$ cat src/rtl/restoring_div_ctrl.sv
// Restoring unsigned divider: IDLE/RUN/DONE controller with a one-bit-per-cycle datapath.
// Optional DIV_BY_ZERO_DET_EN short-circuits divisor==0 straight to DONE and raises div_by_zero.
module restoring_div_ctrl #(
  parameter int WIDTH = 8
) (
  input  logic             clk,
  input  logic             rst,
  input  logic             start,
  input  logic [WIDTH-1:0] dividend,
  input  logic [WIDTH-1:0] divisor,
  output logic             busy,
  output logic             done,
  output logic [WIDTH-1:0] quotient,
  output logic [WIDTH-1:0] remainder,
  output logic             div_by_zero
);

  localparam int CW = $clog2(WIDTH + 1);

  typedef enum logic [1:0] {IDLE, RUN, DONE} state_t;

  state_t           state, state_nxt;
  logic [CW-1:0]    count;
  logic [WIDTH:0]   rem_acc;
  logic [WIDTH-1:0] shreg;
  logic [WIDTH-1:0] dsr;
  logic [WIDTH:0]   r_shift;
  logic [WIDTH+1:0] diff;
  logic             borrow;
  logic             accept;
  logic             zero_det;
  logic             dbz_pend;
  logic             unused_msb;

  assign accept     = start && (state != RUN);
  assign busy       = (state == RUN);
  assign r_shift    = {rem_acc[WIDTH-1:0], shreg[WIDTH-1]};
  assign diff       = {1'b0, r_shift} - {2'b00, dsr};
  assign borrow     = diff[WIDTH+1];
  // The partial remainder never exceeds WIDTH bits once stored; its MSB is scratch only.
  assign unused_msb = rem_acc[WIDTH];

`ifdef DIV_BY_ZERO_DET_EN
  assign zero_det = (divisor == '0);
`else
  assign zero_det = 1'b0;
`endif

  always_ff @(posedge clk) begin
    if (rst) state <= IDLE;
    else     state <= state_nxt;
  end

  always_comb begin
    state_nxt = state;
    case (state)
      IDLE: begin
        if (accept) state_nxt = zero_det ? DONE : RUN;
      end
      RUN: begin
        if (count == CW'(1)) state_nxt = DONE;
      end
      DONE: begin
        if (accept) state_nxt = zero_det ? DONE : RUN;
        else        state_nxt = IDLE;
      end
      default: state_nxt = IDLE;
    endcase
  end

  always_ff @(posedge clk) begin
    if (rst) begin
      count       <= '0;
      rem_acc     <= '0;
      shreg       <= '0;
      dsr         <= '0;
      dbz_pend    <= 1'b0;
      done        <= 1'b0;
      quotient    <= '0;
      remainder   <= '0;
      div_by_zero <= 1'b0;
    end else begin
      done <= (state == DONE);
      if (state == DONE) begin
        quotient    <= shreg;
        remainder   <= rem_acc[WIDTH-1:0];
        div_by_zero <= dbz_pend;
      end
      if (accept) begin
        dsr <= divisor;
        if (zero_det) begin
          // Preload the result the full iteration would have produced.
          count    <= '0;
          shreg    <= '1;
          rem_acc  <= {1'b0, dividend};
          dbz_pend <= 1'b1;
        end else begin
          count    <= CW'(WIDTH);
          shreg    <= dividend;
          rem_acc  <= '0;
          dbz_pend <= 1'b0;
        end
      end else if (state == RUN) begin
        shreg   <= {shreg[WIDTH-2:0], ~borrow};
        rem_acc <= borrow ? r_shift : diff[WIDTH:0];
        count   <= count - CW'(1);
      end
    end
  end

endmodule

$ cat config.mk
export PLATFORM = ihp-sg13g2
export DESIGN_NAME = restoring_div_ctrl
export DESIGN_NICKNAME = d
export VERILOG_FILES = /design/src/rtl/restoring_div_ctrl.sv
export SDC_FILE = /design/constraint.sdc
export NUM_CORES = 1
export LEC_CHECK = 0
export ABC_AREA = 1
export ABC_CLOCK_PERIOD_IN_PS = 1550
export BUFFER_PORTS_ARGS = -buffer_cell sg13g2_buf_2
export CAP_MARGIN = 10
export CORE_AREA = 18 18 120 123
export DETAILED_ROUTE_END_ITERATION = 12
export DIE_AREA = 0 0 138 141
export HOLD_SLACK_MARGIN = 0.06
export SYNTH_ARGS = -nofsm -noshare
export SYNTH_HDL_FRONTEND = slang
export SYNTH_SLANG_ARGS = --single-unit
$ cat constraint.sdc
create_clock -name clk -period 1.55 [get_ports clk]
set_input_delay 0.155 -clock clk [delete_from_list [all_inputs] [get_ports clk]]
set_output_delay 0.155 -clock clk [all_outputs]
set_load 0.05 [all_outputs]
# [Word-level counts from Yosys, hierarchy flattened]
# Cells that the tools add are included.
[classes] bitwise=1 reduce_logical=5 mux=9 add_sub_neg=2 multipliers=0 shifts=0 order_cmp=0 div_mod_pow=0 n_eq_ne=6
[ops] operator="2-to-1 mux 8 bit" count=3
[ops] operator="subtractor 9 x 8 -> 10 bit" count=1
[ops] operator="2-to-1 mux 4 bit" count=2
[ops] operator="case mux 2 bit (3 select lines)" count=1
[ops] operator="equality test 4 x 1 -> 1 bit (second input constant)" count=1
[ops] operator="2-to-1 mux 2 bit" count=2
[ops] operator="!= test 2 x 1 -> 1 bit (second input constant)" count=2
[ops] operator="subtractor 4 x 1 -> 4 bit (second input constant)" count=1
[ops] operator="equality test 2 x 1 -> 1 bit (second input constant)" count=1
[ops] operator="equality test 2 bit (second input constant)" count=1
[ops] operator="zero test 2 bit" count=1
[ops] operator="!= test 2 bit (second input constant)" count=1
[ops] operator="AND reduction 2 bit" count=1
[ops] operator="nonzero test 2 bit" count=1
[ops] operator="OR reduction 2 bit" count=1
[ops] operator="logical AND 1 bit" count=1
[ops] operator="2-to-1 mux 1 bit" count=1
[ops] operator="inverter 1 bit" count=1
[totals] wordCells=32 memories=0 in_bits=19 out_inout_bits=19 ram_bits=0 romBits=0 latch_bits=0 regBits=47

# [Logic depth before layout (Yosys ltp)]
# Gate-level depths: netlist (run 1).
[logic_depth] word_depth=4 mapped_depth=18 depth_no_buf=17

# [Worst setup path after synthesis (run 1)]
# No wires, ideal clock.
[synth_path] path_kind="register -> register" startpoint="reg dsr[0]" endpoint="reg rem_acc[3]" t_arrival_ps=1200 n_path_buf=1 setup_time_ps=126 stages_incl_launch_ff=18 slack_ps=224 required_time_ps=1424 period_less_slack_ps=1326 path_cell_list="dfrbpq_1 inv_2 nor2_2 o21ai_1 nand2_1 nand2_2 nand2_2 nand2_2 nand2_2 nand2_2 nand2_2 nand3_1 nand3_1 buf_4 nand2_2 nand2_1 nand3_1 a21oi_1"
[synth_between] elab_chain_len=2
[synth_lines] element="start: declaration" line="26" source="logic [WIDTH-1:0] dsr;"
[synth_lines] element="start signal: assignment" line="90" source="dsr <= divisor;"
[synth_lines] element="subtractor 9 x 8 -> 10 bit" line="38" source="assign diff = {1'b0, r_shift} - {2'b00, dsr};"
[synth_lines] element="2-to-1 mux 8 bit" line="105" source="rem_acc <= borrow ? r_shift : diff[WIDTH:0];"
[synth_lines] element="end signal: assignment" line="95" source="rem_acc <= {1'b0, dividend};"
[synth_lines] element="end signal: assignment" line="105"
[synth_lines] element="end: declaration" line="24" source="logic [WIDTH:0] rem_acc;"
# No other way between the ends.
# A chain may end at the register's enable or synchronous reset.

# [Worst setup path in the final report (run 1)]
[layout_path] startpoint="reg dsr[0]" endpoint="reg rem_acc[4]"
# Same word-level chain as after synthesis.

==> results.md, run 1 <==
- Combinational power share: 16.0%
- Total track usage: under 10%
- R2r setup slk: ~130 ps
- CTS Buf Count: 9
- Core ar.: a little over 10,000 um^2
- Unrepaired setup endpoints after global routing: yes
- Fmax: between 700 and 800 MHz
- Outcome: completed
- Commonest cells in the netlist: 47 x dfrbpq_1, 38 x a21oi_1, 33 x inv_1
- Largest net degree at the start of global routing: 9
- Flops & latches, synth: 47
- Vias per cell: 5.179
- Worst-path fanout max: 8
- First-pass GRT wire length: 12,180 um
- Final GP Congestion: roughly 0.46
- Clock sink count: 47
- WP data required: 1650 ps
- Switching share of power: about a fifth
- FF-to-FF End: rem_acc[4]
- Die Wd: about 140 um
- Data arrival, critical path: around 1500 ps
- Post-DR wirelength/cell: roughly 20 um
- Bufs on Longest Clock Path: 2
- Synth Flop Type: dfrbpq_1
- Synthesized area per cell: 15.73 um^2
- Starting density of the core: ~41%
- Die Footprint: roughly 19,000 um^2
- Setup Skew: between 3 and 4 ps
- Maximum VDD drop: around 7 mV
- Worst Hold Class: in -> reg
- Static Leak: roughly 340 nW
- Most frequent cell after synthesis: dfrbpq_1
- Period utilization: around nine tenths
- Final hold vios: 0
- Int Pwr: about 2.1 mW
- Yosys top cell area share: a little over half
- Clock Power Share: between 15 and 20%
- Pwr/cell area: about 520 nW/um^2
- Row count: 27
- Total power: approximately 2.7 mW
- Ports: 38
- Crit path launch type: flip-flop
- Number of hold buffers added after CTS: 0
- Nets: roughly 400
- CTS tree: built
- # DRC: 0
- GRT overflow: 0
- Post-Layout Cell Count: around 380
- FF-to-FF path depth: 16
- Hold-critical path endpoint: shreg[6]
- Pins Over Slew Limit: 0
- Tap Count: 0
- Netlist cell types: 21
- Hpwl dp: slightly below 6000 um
- Crit. End Element: flip-flop
- Vias in the first global route: 2,085
- Reg2reg start: dsr[0]
- CTS root buffer: buf_4
- Routed via count: 1,963
- Area grow syn2layout: 21.87%
- Placed cell count: between 300 and 400
- Port bufs: 36
- Fill count: 663
- Worst slew pin tran: 324.7 ps
- Final ANT Viol Nets: 0
- Hold path depth: 2
- Die Y: approximately 140 um
- Sequential power share: around two thirds
- Antenna violations before repair: 0
- DR pass1 iterations: 4
- Synthesized instance count: between 200 and 300
- WS Path Type: reg -> reg
- Inserted Diodes: 0
- Largest area contributor in the netlist: dfrbpq_1
- Count of final setup violators: 0
- Worst-Skew Late Latency: 230 ps
- Share of cells above drive strength 1: 16.36%
- H-tree depth: 3
- Max_cap viols: 0
- Crit path time final: roughly 1400 ps
- Top area cells in the synthesized netlist: dfrbpq_1 54%, a21oi_1 8.1%, o21ai_1 6.2%, nand2_1 4.8%, inv_1 4.2%
- Synth warn: 1
- Psw: 554.7 uW
- Register area share after synthesis: a little over half
- Synthesized area: between 4000 and 5000 um^2
- Worst slew margin: between 80 and 90%
- Final wirelength: ~7500 um
- Hold Crit Start: rst
- Clock transition at path regs: around 50 ps
- Initial DRC count: approximately 100
- Max-fanout violation count: 0
- Setup tns final: 0 ps
==> cell families (layout without fill, tap and decap cells) <==
family          Yosys count  in the layout  synth area share [%]
xor+xnor                 12             12                 4.117
buf+inv                  47            111                 7.161
compound gates           76             76                 17.28
simple gates             85             85                 16.68
flops                    47             47                 54.42
other cells               2             48                0.3431
==> sequential cells by signal, summed over array words and instances, names as in the netlist <==
| register | flops |
|---|---|
| dsr | 8 |
| rem_acc | 8 |
| state | 2 |
| remainder | 8 |
| done | 1 |
| shreg | 8 |
| quotient | 8 |
| count | 4 |
==> cell usage in the layout (no fill, tap or decap), types with 6 or more instances in the layout <==
cell      Yosys  routed
tiehi         1      47
dfrbpq_1     47      44
a21oi_1      38      38
buf_2         0      37
inv_1        33      33
o21ai_1      29      29
buf_1        10      29
nand2_1      28      28
nand3_1      19      19
nor2_1       17      17
xnor2_1      12      12
buf_4         3      10
nand2_2       7       7
nor2b_1       6       6
a221oi_1      6       6
==> layer usage <==
layer   vias to the layer above  wire length, um  track usage [%]
Metal1                     1091                -                -
Metal2                      850             4055            13.77
Metal3                       22             3296            8.844
Metal4                        0              148           0.2450
Metal5                        -                0                0
==> through the flow <==
step	util (%)	hold WS (ps)	cell area (um^2)	worst slack, ps
5_1_grt	49.65	79.68	5157	-49.87
2_1_floorplan	-	264.1	4565	223.9
3_5_place_dp	47.54	276.9	4937	60.09
6_report	49.65	99.72	5157	127.3
4_1_cts	48.85	93.28	5073	48.16
3_3_place_gp	47.54	277.8	4937	105.4
==> worst max-delay path, cell delays in order, from the launching register on <==
cell and delay, ps:
dfrbpq_2 210, inv_4 30, nor2_2 40, o21ai_1 120, nand2_1 80, nand2_2 50, nand2_2 50, nand2_2 40
nand2_2 50, nand2_2 40, nand2_2 50, nand3_1 50, nand3_1 110, buf_2 140, nand3_1 50, nand3_1 100
a21oi_1 90
==> how the worst max path moves through the flow <==
| stage | startpoint | end | cells after the start |
|---|---|---|---|
| global placement | shreg[7] | rem_acc[4] | 15 |
| floorplan | dsr[0] | rem_acc[3] | 17 |
| global route | dsr[0] | rem_acc[4] | 16 |
| detailed placement | shreg[7] | rem_acc[4] | 15 |
| CTS | shreg[7] | rem_acc[4] | 15 |
| finish | dsr[0] | rem_acc[4] | 16 |
==> repair_timing <==
item | in CTS | in global routing
setup buffers | 0 | 9
endpoints found under the setup margin | 0 | 9
resized for setup | 0 | 7
==> layout make-up <==
| class | count | area [um^2] | share of cell area, % |
|---|---|---|---|
| flip-flops and latches | 47 | 2308 | 44.76 |
| multi-input cells | 173 | 1611 | 31.25 |
| repair buffers | 67 | 560.7 | 10.87 |
| tie cells | 48 | 348.4 | 6.756 |
| inverters | 34 | 192.3 | 3.730 |
| clock buffers | 9 | 130.6 | 2.533 |
| clock inverters | 1 | 5.443 | 0.1056 |
==> power groups by stage <==
stage / clock network [mW] / registers (mW) / logic (mW)
floorplan: 0 / 1.77 / 0.300
global placement: 0 / 1.78 / 0.384
detailed placement: 0 / 1.78 / 0.391
CTS: 0.497 / 1.76 / 0.393
global route: 0.544 / 1.76 / 0.480
finish: 0.479 / 1.76 / 0.425
Power figures use the tool's default switching activity.
==> inputs of run 2 (changes only) <==
--- a/config.mk
+++ b/config.mk
@@ -7,11 +7,11 @@
 export LEC_CHECK = 0
 export ABC_AREA = 1
 export ABC_CLOCK_PERIOD_IN_PS = 1550
-export BUFFER_PORTS_ARGS = -buffer_cell sg13g2_buf_2
 export CAP_MARGIN = 10
 export CORE_AREA = 18 18 120 123
 export DETAILED_ROUTE_END_ITERATION = 12
 export DIE_AREA = 0 0 138 141
+export DONT_BUFFER_PORTS = 1
 export HOLD_SLACK_MARGIN = 0.06
 export SYNTH_ARGS = -nofsm -noshare
 export SYNTH_HDL_FRONTEND = slang
==> constraint.sdc (replaced) <==
create_clock -name clk -period 1.55 [get_ports clk]
set_input_delay 0.2325 -clock clk [delete_from_list [all_inputs] [get_ports clk]]
set_output_delay 0.2325 -clock clk [all_outputs]
set_load 0.05 [all_outputs]
==> run 2 against run 1 <==
Via count down 5.1%. Flip-flop and latch count unchanged. Sequential power about the same. Combinational power down 4%. Worst hold slack better by 13 ps. Final area down 6.4%. Power down 0.70%. Fmax down 1.6%. Clock skew up 0.61 ps. Clock power down 1%. Largest power group unchanged.
==> results.md, run 2 (synthesis gave the netlist of run 1 again) <==
- Outcome: completed (unchanged)
- Total track usage: 5.486% (was 5.538%)
- Nets: 362 (was 399)
- Crit. End Element: flip-flop (unchanged)
- Int Pwr: 2.099 mW (was 2.109 mW)
- DR pass1 iterations: 4 (unchanged)
- Dpl ws: 64.70 ps (was 60.09 ps)
- Max-fanout violation count: 0 (unchanged)
- Ports: 38 (unchanged)
- H-tree depth: 3 (unchanged)
- Commonest cells after routing, fill and taps aside: 47 x tiehi, 44 x dfrbpq_1, 37 x a21oi_1 (was 47 x tiehi, 44 x dfrbpq_1, 38 x a21oi_1)
- Port bufs: 0 (was 36)
- Largest net degree at the start of global routing: 11 (was 9)
- Pwr/cell area: 548.0 nW/um^2 (was 516.7 nW/um^2)
- Post-DR wirelength/cell: 21.58 um (was 19.79 um)
- R2r setup slk: 100 ps (was 130 ps)
- Die Wd: 138 um (unchanged)
- Maximum VDD drop: 5.653 mV (was 6.969 mV)
- FF-to-FF path depth: 16 (unchanged)
- # DRC: 0 (unchanged)
- Area grow syn2layout: 14.11% (was 21.87%)
- Combinational power share: 15.5% (was 16.0%)
- Psw: 546.2 uW (was 554.7 uW)
- Worst-Skew Late Latency: 240 ps (was 230 ps)
- Final GP Congestion: 0.4575 (unchanged)
- Routed via count: 1,863 (was 1,963)
- Hpwl dp: 5588 um (was 5778 um)
- Starting density of the core: 40.74% (unchanged)
- Hold_ws: 112.4 ps (was 99.72 ps)
- Hold path depth: 2 (unchanged)
- Routed wl Metal4: 86 um (was 148 um)
- First-pass GRT wire length: 11,740 um (was 12,180 um)
- WS Path Type: reg -> reg (unchanged)
- Worst slew pin tran: 415.1 ps (was 324.7 ps)
- Fmax: 691.5 MHz (was 702.9 MHz)
- Worst slew margin: 83.44% (was 87.05%)
- Hold-critical path endpoint: shreg[6] (unchanged)
- Wl on Metal2: 4067 um (was 4055 um)
- Vias in the first global route: 1,896 (was 2,085)
- WP data required: 1670 ps (was 1650 ps)
- Die Footprint: 19,460 um^2 (unchanged)
- Core ar.: 10,390 um^2 (unchanged)
- Final wirelength: 7380 um (was 7500 um)
- Antenna violations before repair: 0 (unchanged)
- Fill count: 654 (was 663)
- Clock sink count: 47 (unchanged)
- CTS Buf Count: 9 (unchanged)
- Worst Hold Class: in -> reg (unchanged)
- Initial DRC count: 87 (was 101)
- Final hold vios: 0 (unchanged)
- Share of cells above drive strength 1: 7.895% (was 16.36%)
- Final ANT Viol Nets: 0 (unchanged)
- CTS root buffer: buf_4 (unchanged)
- Vias per cell: 5.447 (was 5.179)
- Final worst setup slack: 104.0 ps (was 127.3 ps)
- Static Leak: 357.5 nW (was 337.8 nW)
- Clock transition at path regs: 50 ps (about the same)
- Inserted Diodes: 0 (unchanged)
- Worst-path fanout max: 4 (was 8)
- Max_cap viols: 0 (unchanged)
- Commonest non-fill, non-tap cell in the layout: tiehi (unchanged)
- Reg2reg start: rem_acc[1] (was dsr[0])
- Pins Over Slew Limit: 0 (unchanged)
- Period utilization: 93.29% (was 91.79%)
- WL Metal3: 3220 um (was 3296 um)
- Clock Power Share: 17.8% (was 18.0%)
- Data arrival, critical path: 1560 ps (was 1520 ps)
- FF-to-FF End: rem_acc[0] (was rem_acc[4])
- CTS tree: built (unchanged)
- Switching share of power: 20.64% (was 20.82%)
- Crit path time final: 1446 ps (was 1423 ps)
- Sequential power share: 66.7% (was 66.0%)
- Crit path launch type: flip-flop (unchanged)
- Die Y: 141 um (unchanged)
- Setup Skew: 4.487 ps (was 3.880 ps)
- Row count: 27 (unchanged)
- Hold Crit Start: dividend[6] (was rst)
- Bufs on Longest Clock Path: 2 (unchanged)
- GRT overflow: 0 (unchanged)
- Count of final setup violators: 0 (unchanged)
- Tap Count: 0 (unchanged)
-- run 2: per-stage QoR --
stage | total power, mW | util (%) | instance area, um^2 | TNS, ps | cells
floorplan | 2.074 | - | 4565 | 0 | 315
global placement | 2.136 | 44.23 | 4594 | 0 | 322
detailed placement | 2.144 | 44.23 | 4594 | 0 | 322
CTS | 2.624 | 45.70 | 4746 | 0 | 333
global route | 2.763 | 46.49 | 4828 | -11.86 | 342
finish | 2.646 | 46.49 | 4828 | 0 | 342
-- run 2: how the worst max path moves through the flow --
stage | start | slack (ps) | depth (start not counted) | end
2_1_floorplan | dsr[0] | 220 | 17 | rem_acc[3]
3_3_place_gp | dsr[0] | 120 | 17 | rem_acc[3]
3_5_place_dp | dsr[0] | 60 | 17 | rem_acc[3]
4_1_cts | dsr[0] | 30 | 17 | rem_acc[3]
5_1_grt | dsr[1] | -9 | 16 | rem_acc[6]
6_report | rem_acc[1] | 100 | 16 | rem_acc[0]
-- run 2: routing by layer --
| metal | GRT usage [%] | vias up | share of wire, % |
|---|---|---|---|
| Metal3 | 8.378 | 23 | 44 |
| Metal1 | - | 1022 | - |
| Metal2 | 14.40 | 816 | 55 |
| Metal4 | 0 | 2 | 1.2 |
| Metal5 | 0 | - | 0.068 |
-- run 2: layout make-up --
cell class | count | area (um^2) | area share, %
inverter | 34 | 188.7 | 3.908
sequential | 47 | 2308 | 47.80
timing repair buffer | 30 | 230.4 | 4.773
clock buffer | 9 | 130.6 | 2.706
clock inverter | 1 | 5.443 | 0.1127
tie | 48 | 348.4 | 7.215
multi-input combinational | 173 | 1617 | 33.48
-- run 2: repair_timing --
action                                  in CTS  in global routing
resized for setup                            0                  6
setup buffers                                0                  8
hold endpoints to repair                    10                  0
endpoints found under the setup margin       0                  8
hold buffers                                 1                  0
-- run 2: power groups by stage --
stage	Combinational, mW	Clock (mW)	Sequential, mW
after floorplan	0.300	0	1.77
after global placement	0.354	0	1.78
after detailed placement	0.360	0	1.78
after CTS	0.367	0.496	1.76
after global routing	0.462	0.533	1.77
final	0.409	0.472	1.76
-- run 2: critical path, cell delays in order, from the launching register on --
cell	delay (ps)
dfrbpq_1	240
xnor2_1	150
nand2_1	90
nand2_2	50
nand2_2	50
nand2_2	40
nand2_2	50
nand2_2	40
nand2_2	50
nand3_1	60
nand3_1	120
nand2_2	70
buf_2	100
nand2_1	50
nand2_1	40
nand2_1	60
a21oi_2	60
==> inputs of run 3 (changes only) <==
--- a/config.mk
+++ b/config.mk
@@ -8,11 +8,12 @@
 export ABC_AREA = 1
 export ABC_CLOCK_PERIOD_IN_PS = 1550
 export CAP_MARGIN = 10
-export CORE_AREA = 18 18 120 123
+export CORE_AREA = 35 35 137 140
 export DETAILED_ROUTE_END_ITERATION = 12
-export DIE_AREA = 0 0 138 141
+export DIE_AREA = 0 0 172 175
 export DONT_BUFFER_PORTS = 1
 export HOLD_SLACK_MARGIN = 0.06
+export RECOVER_POWER = 25
 export SYNTH_ARGS = -nofsm -noshare
 export SYNTH_HDL_FRONTEND = slang
 export SYNTH_SLANG_ARGS = --single-unit
==> run 3 against run 2 <==
Clock-buffer cell count stayed put. Global-route usage is 1.8 points lower. Power is 0.17% higher. Fmax is 0.68% lower. Sequential share of layout area hardly changed. Setup slack worse by 9.9 ps. Worst hold slack worse by 3.2 ps. Register-to-register slack hardly changed. Combinational power hardly changed. Non-clock buffer count is 1 lower. Largest cell class unchanged. Largest power group unchanged. Highest routed layer is now Metal4.
==> results.md, run 3 (synthesis gave the netlist of run 1 again) <==
- Outcome: completed (unchanged)
- First-pass GRT wire length: 12,400 um (was 11,740 um)
- Final hold vios: 0 (unchanged)
- Placed cell count: 320 (was 322)
- CTS root buffer: buf_4 (unchanged)
- Tap Count: 0 (unchanged)
- Total track usage: 3.729% (was 5.486%)
- Starting density of the core: 40.74% (unchanged)
- Dpl ws: 81.86 ps (was 64.70 ps)
- Crit. End Element: flip-flop (unchanged)
- Post-Layout Cell Count: 341 (was 342)
- Initial DRC count: 62 (was 87)
- Inserted Diodes: 0 (unchanged)
- Crit path time final: 1456 ps (was 1446 ps)
- Sequential standard cell area: 2308 um^2 (unchanged)
- Die Footprint: 30,100 um^2 (was 19,460 um^2)
- Bufs on Longest Clock Path: 2 (unchanged)
- Worst slew margin: 86.52% (was 83.44%)
- Worst slew pin tran: 338.1 ps (was 415.1 ps)
- Core ar.: 10,390 um^2 (unchanged)
- DR pass1 iterations: 4 (unchanged)
- CTS tree: built (unchanged)
- Setup tns final: 0 ps (unchanged)
- Placed Instance Area: 4580 um^2 (was 4594 um^2)
- Final ANT Viol Nets: 0 (unchanged)
- Max_cap viols: 0 (unchanged)
- Pins Over Slew Limit: 0 (unchanged)
- CTS Buf Count: 9 (unchanged)
- Reg2reg start: rem_acc[0] (was rem_acc[1])
- Vias per cell: 5.452 (was 5.447)
- Port bufs: 0 (unchanged)
- Share of cells above drive strength 1: 8.504% (was 7.895%)
- Data arrival, critical path: 1560 ps (about the same)
- Hold Crit Start: start (was dividend[6])
- Setup Skew: 4.961 ps (was 4.487 ps)
- Largest net degree at the start of global routing: 11 (unchanged)
- Commonest cells after routing, fill and taps aside: 47 x tiehi, 44 x dfrbpq_1, 37 x a21oi_1 (unchanged)
- Area grow syn2layout: 14.07% (was 14.11%)
- Die Wd: 172 um (was 138 um)
- Final GP Congestion: 0.4734 (was 0.4575)
- Pwr/cell area: 549.1 nW/um^2 (was 548.0 nW/um^2)
- Worst Hold Class: in -> reg (unchanged)
- Static Leak: 365.8 nW (was 357.5 nW)
- FF-to-FF End: rem_acc[0] (unchanged)
- WS Path Type: reg -> reg (unchanged)
- Final Instance Area: 4826 um^2 (was 4828 um^2)
- Crit path launch type: flip-flop (unchanged)
- Clock sink count: 47 (unchanged)
- Final worst setup slack: 94.07 ps (was 104.0 ps)
- Area of the multi-input gates: 1620 um^2 (was 1617 um^2)
- Worst-path fanout max: 6 (was 4)
- Fmax: 686.8 MHz (was 691.5 MHz)
- Hold-critical path endpoint: state[0] (was shreg[6])
- Commonest non-fill, non-tap cell in the layout: tiehi (unchanged)
- Antenna violations before repair: 0 (unchanged)
- Routed via count: 1,859 (was 1,863)
- Count of final setup violators: 0 (unchanged)
- Hold path depth: 2 (unchanged)
- Fill count: 622 (was 654)
- Row count: 27 (unchanged)
- Max-fanout violation count: 0 (unchanged)
- Die Y: 175 um (was 141 um)
- Period utilization: 93.93% (was 93.29%)
- R2r setup slk: 90 ps (was 100 ps)
- Final wirelength: 8023 um (was 7380 um)
- Hpwl dp: 6260 um (was 5588 um)
- H-tree depth: 3 (unchanged)
- Vias in the first global route: 1,954 (was 1,896)
- # DRC: 0 (unchanged)
- Clock transition at path regs: 50 ps (about the same)
- Nets: 361 (was 362)
- GRT overflow: 0 (unchanged)
- WP data required: 1660 ps (was 1670 ps)
- Ports: 38 (unchanged)
- FF-to-FF path depth: 17 (was 16)
- Maximum VDD drop: 3.724 mV (was 5.653 mV)
- Post-DR wirelength/cell: 23.53 um (was 21.58 um)
- Worst-Skew Late Latency: 230 ps (was 240 ps)
## run 3: cell types whose count changed in the layout (fill, tap and decap cells not counted)
cell	delta
buf_1	-2
buf_2	+1
nand2_1	-1
nand2_2	+1
## run 3: routing by layer
metal	vias up	wire (um)	part of all wire [%]	GRT usage [%]
Metal5	-	0	0	0
Metal4	0	44	0.55	0
Metal3	14	3464	43	5.903
Metal1	1022	-	-	-
Metal2	823	4514	56	9.322
## run 3: worst max-delay path, cell delays in order, from the launching register on
cell      delay [ps]
dfrbpq_2         220
nor2_2            50
o21ai_1          140
nand2_1          100
nand2_2           50
nand2_2           50
nand2_2           40
nand2_2           50
nand2_2           40
nand2_2           50
nand3_1           50
nand3_1          110
nand2_2           80
buf_1             80
nand2_1           40
nand2_1           50
nand2_2           50
a21oi_2           80
## run 3: how the worst max path moves through the flow
stage | startpoint | to | slack [ps] | cells past startpoint
after CTS | dsr[0] | rem_acc[6] | 70 | 17
final | rem_acc[0] | rem_acc[0] | 90 | 17
after global routing | rem_acc[0] | rem_acc[0] | -80 | 17
after detailed placement | dsr[0] | rem_acc[7] | 80 | 17
after floorplan | dsr[0] | rem_acc[3] | 220 | 17
after global placement | dsr[0] | rem_acc[6] | 130 | 17
## run 3: final cells by class
class	instances	area share (%)
clock buffers	9	2.707
clock inverters	1	0.1128
repair buffers	29	4.662
tie cells	48	7.218
inverters	34	3.910
multi-input cells	173	33.57
flip-flops and latches	47	47.82
## run 3: where the power goes
part	total [mW]	switching, mW	internal, mW
logic	0.408	0.248	0.160
registers	1.77	0.0403	1.73
clock network	0.476	0.261	0.215
## run 3: stage by stage
stage / power, mW / util (%) / hold WS [ps]
after floorplan: 2.074 / - / 275.0
after global placement: 2.137 / 44.10 / 296.2
after detailed placement: 2.146 / 44.10 / 297.3
after CTS: 2.624 / 45.56 / 97.39
after global routing: 2.770 / 46.47 / 90.50
final: 2.650 / 46.47 / 109.2
## run 3: repair_timing
item | in CTS | in global routing
setup endpoints to repair | 0 | 9
hold endpoints to repair | 10 | 0
hold buffers | 1 | 0
setup buffers | 0 | 9
resized for setup | 0 | 9
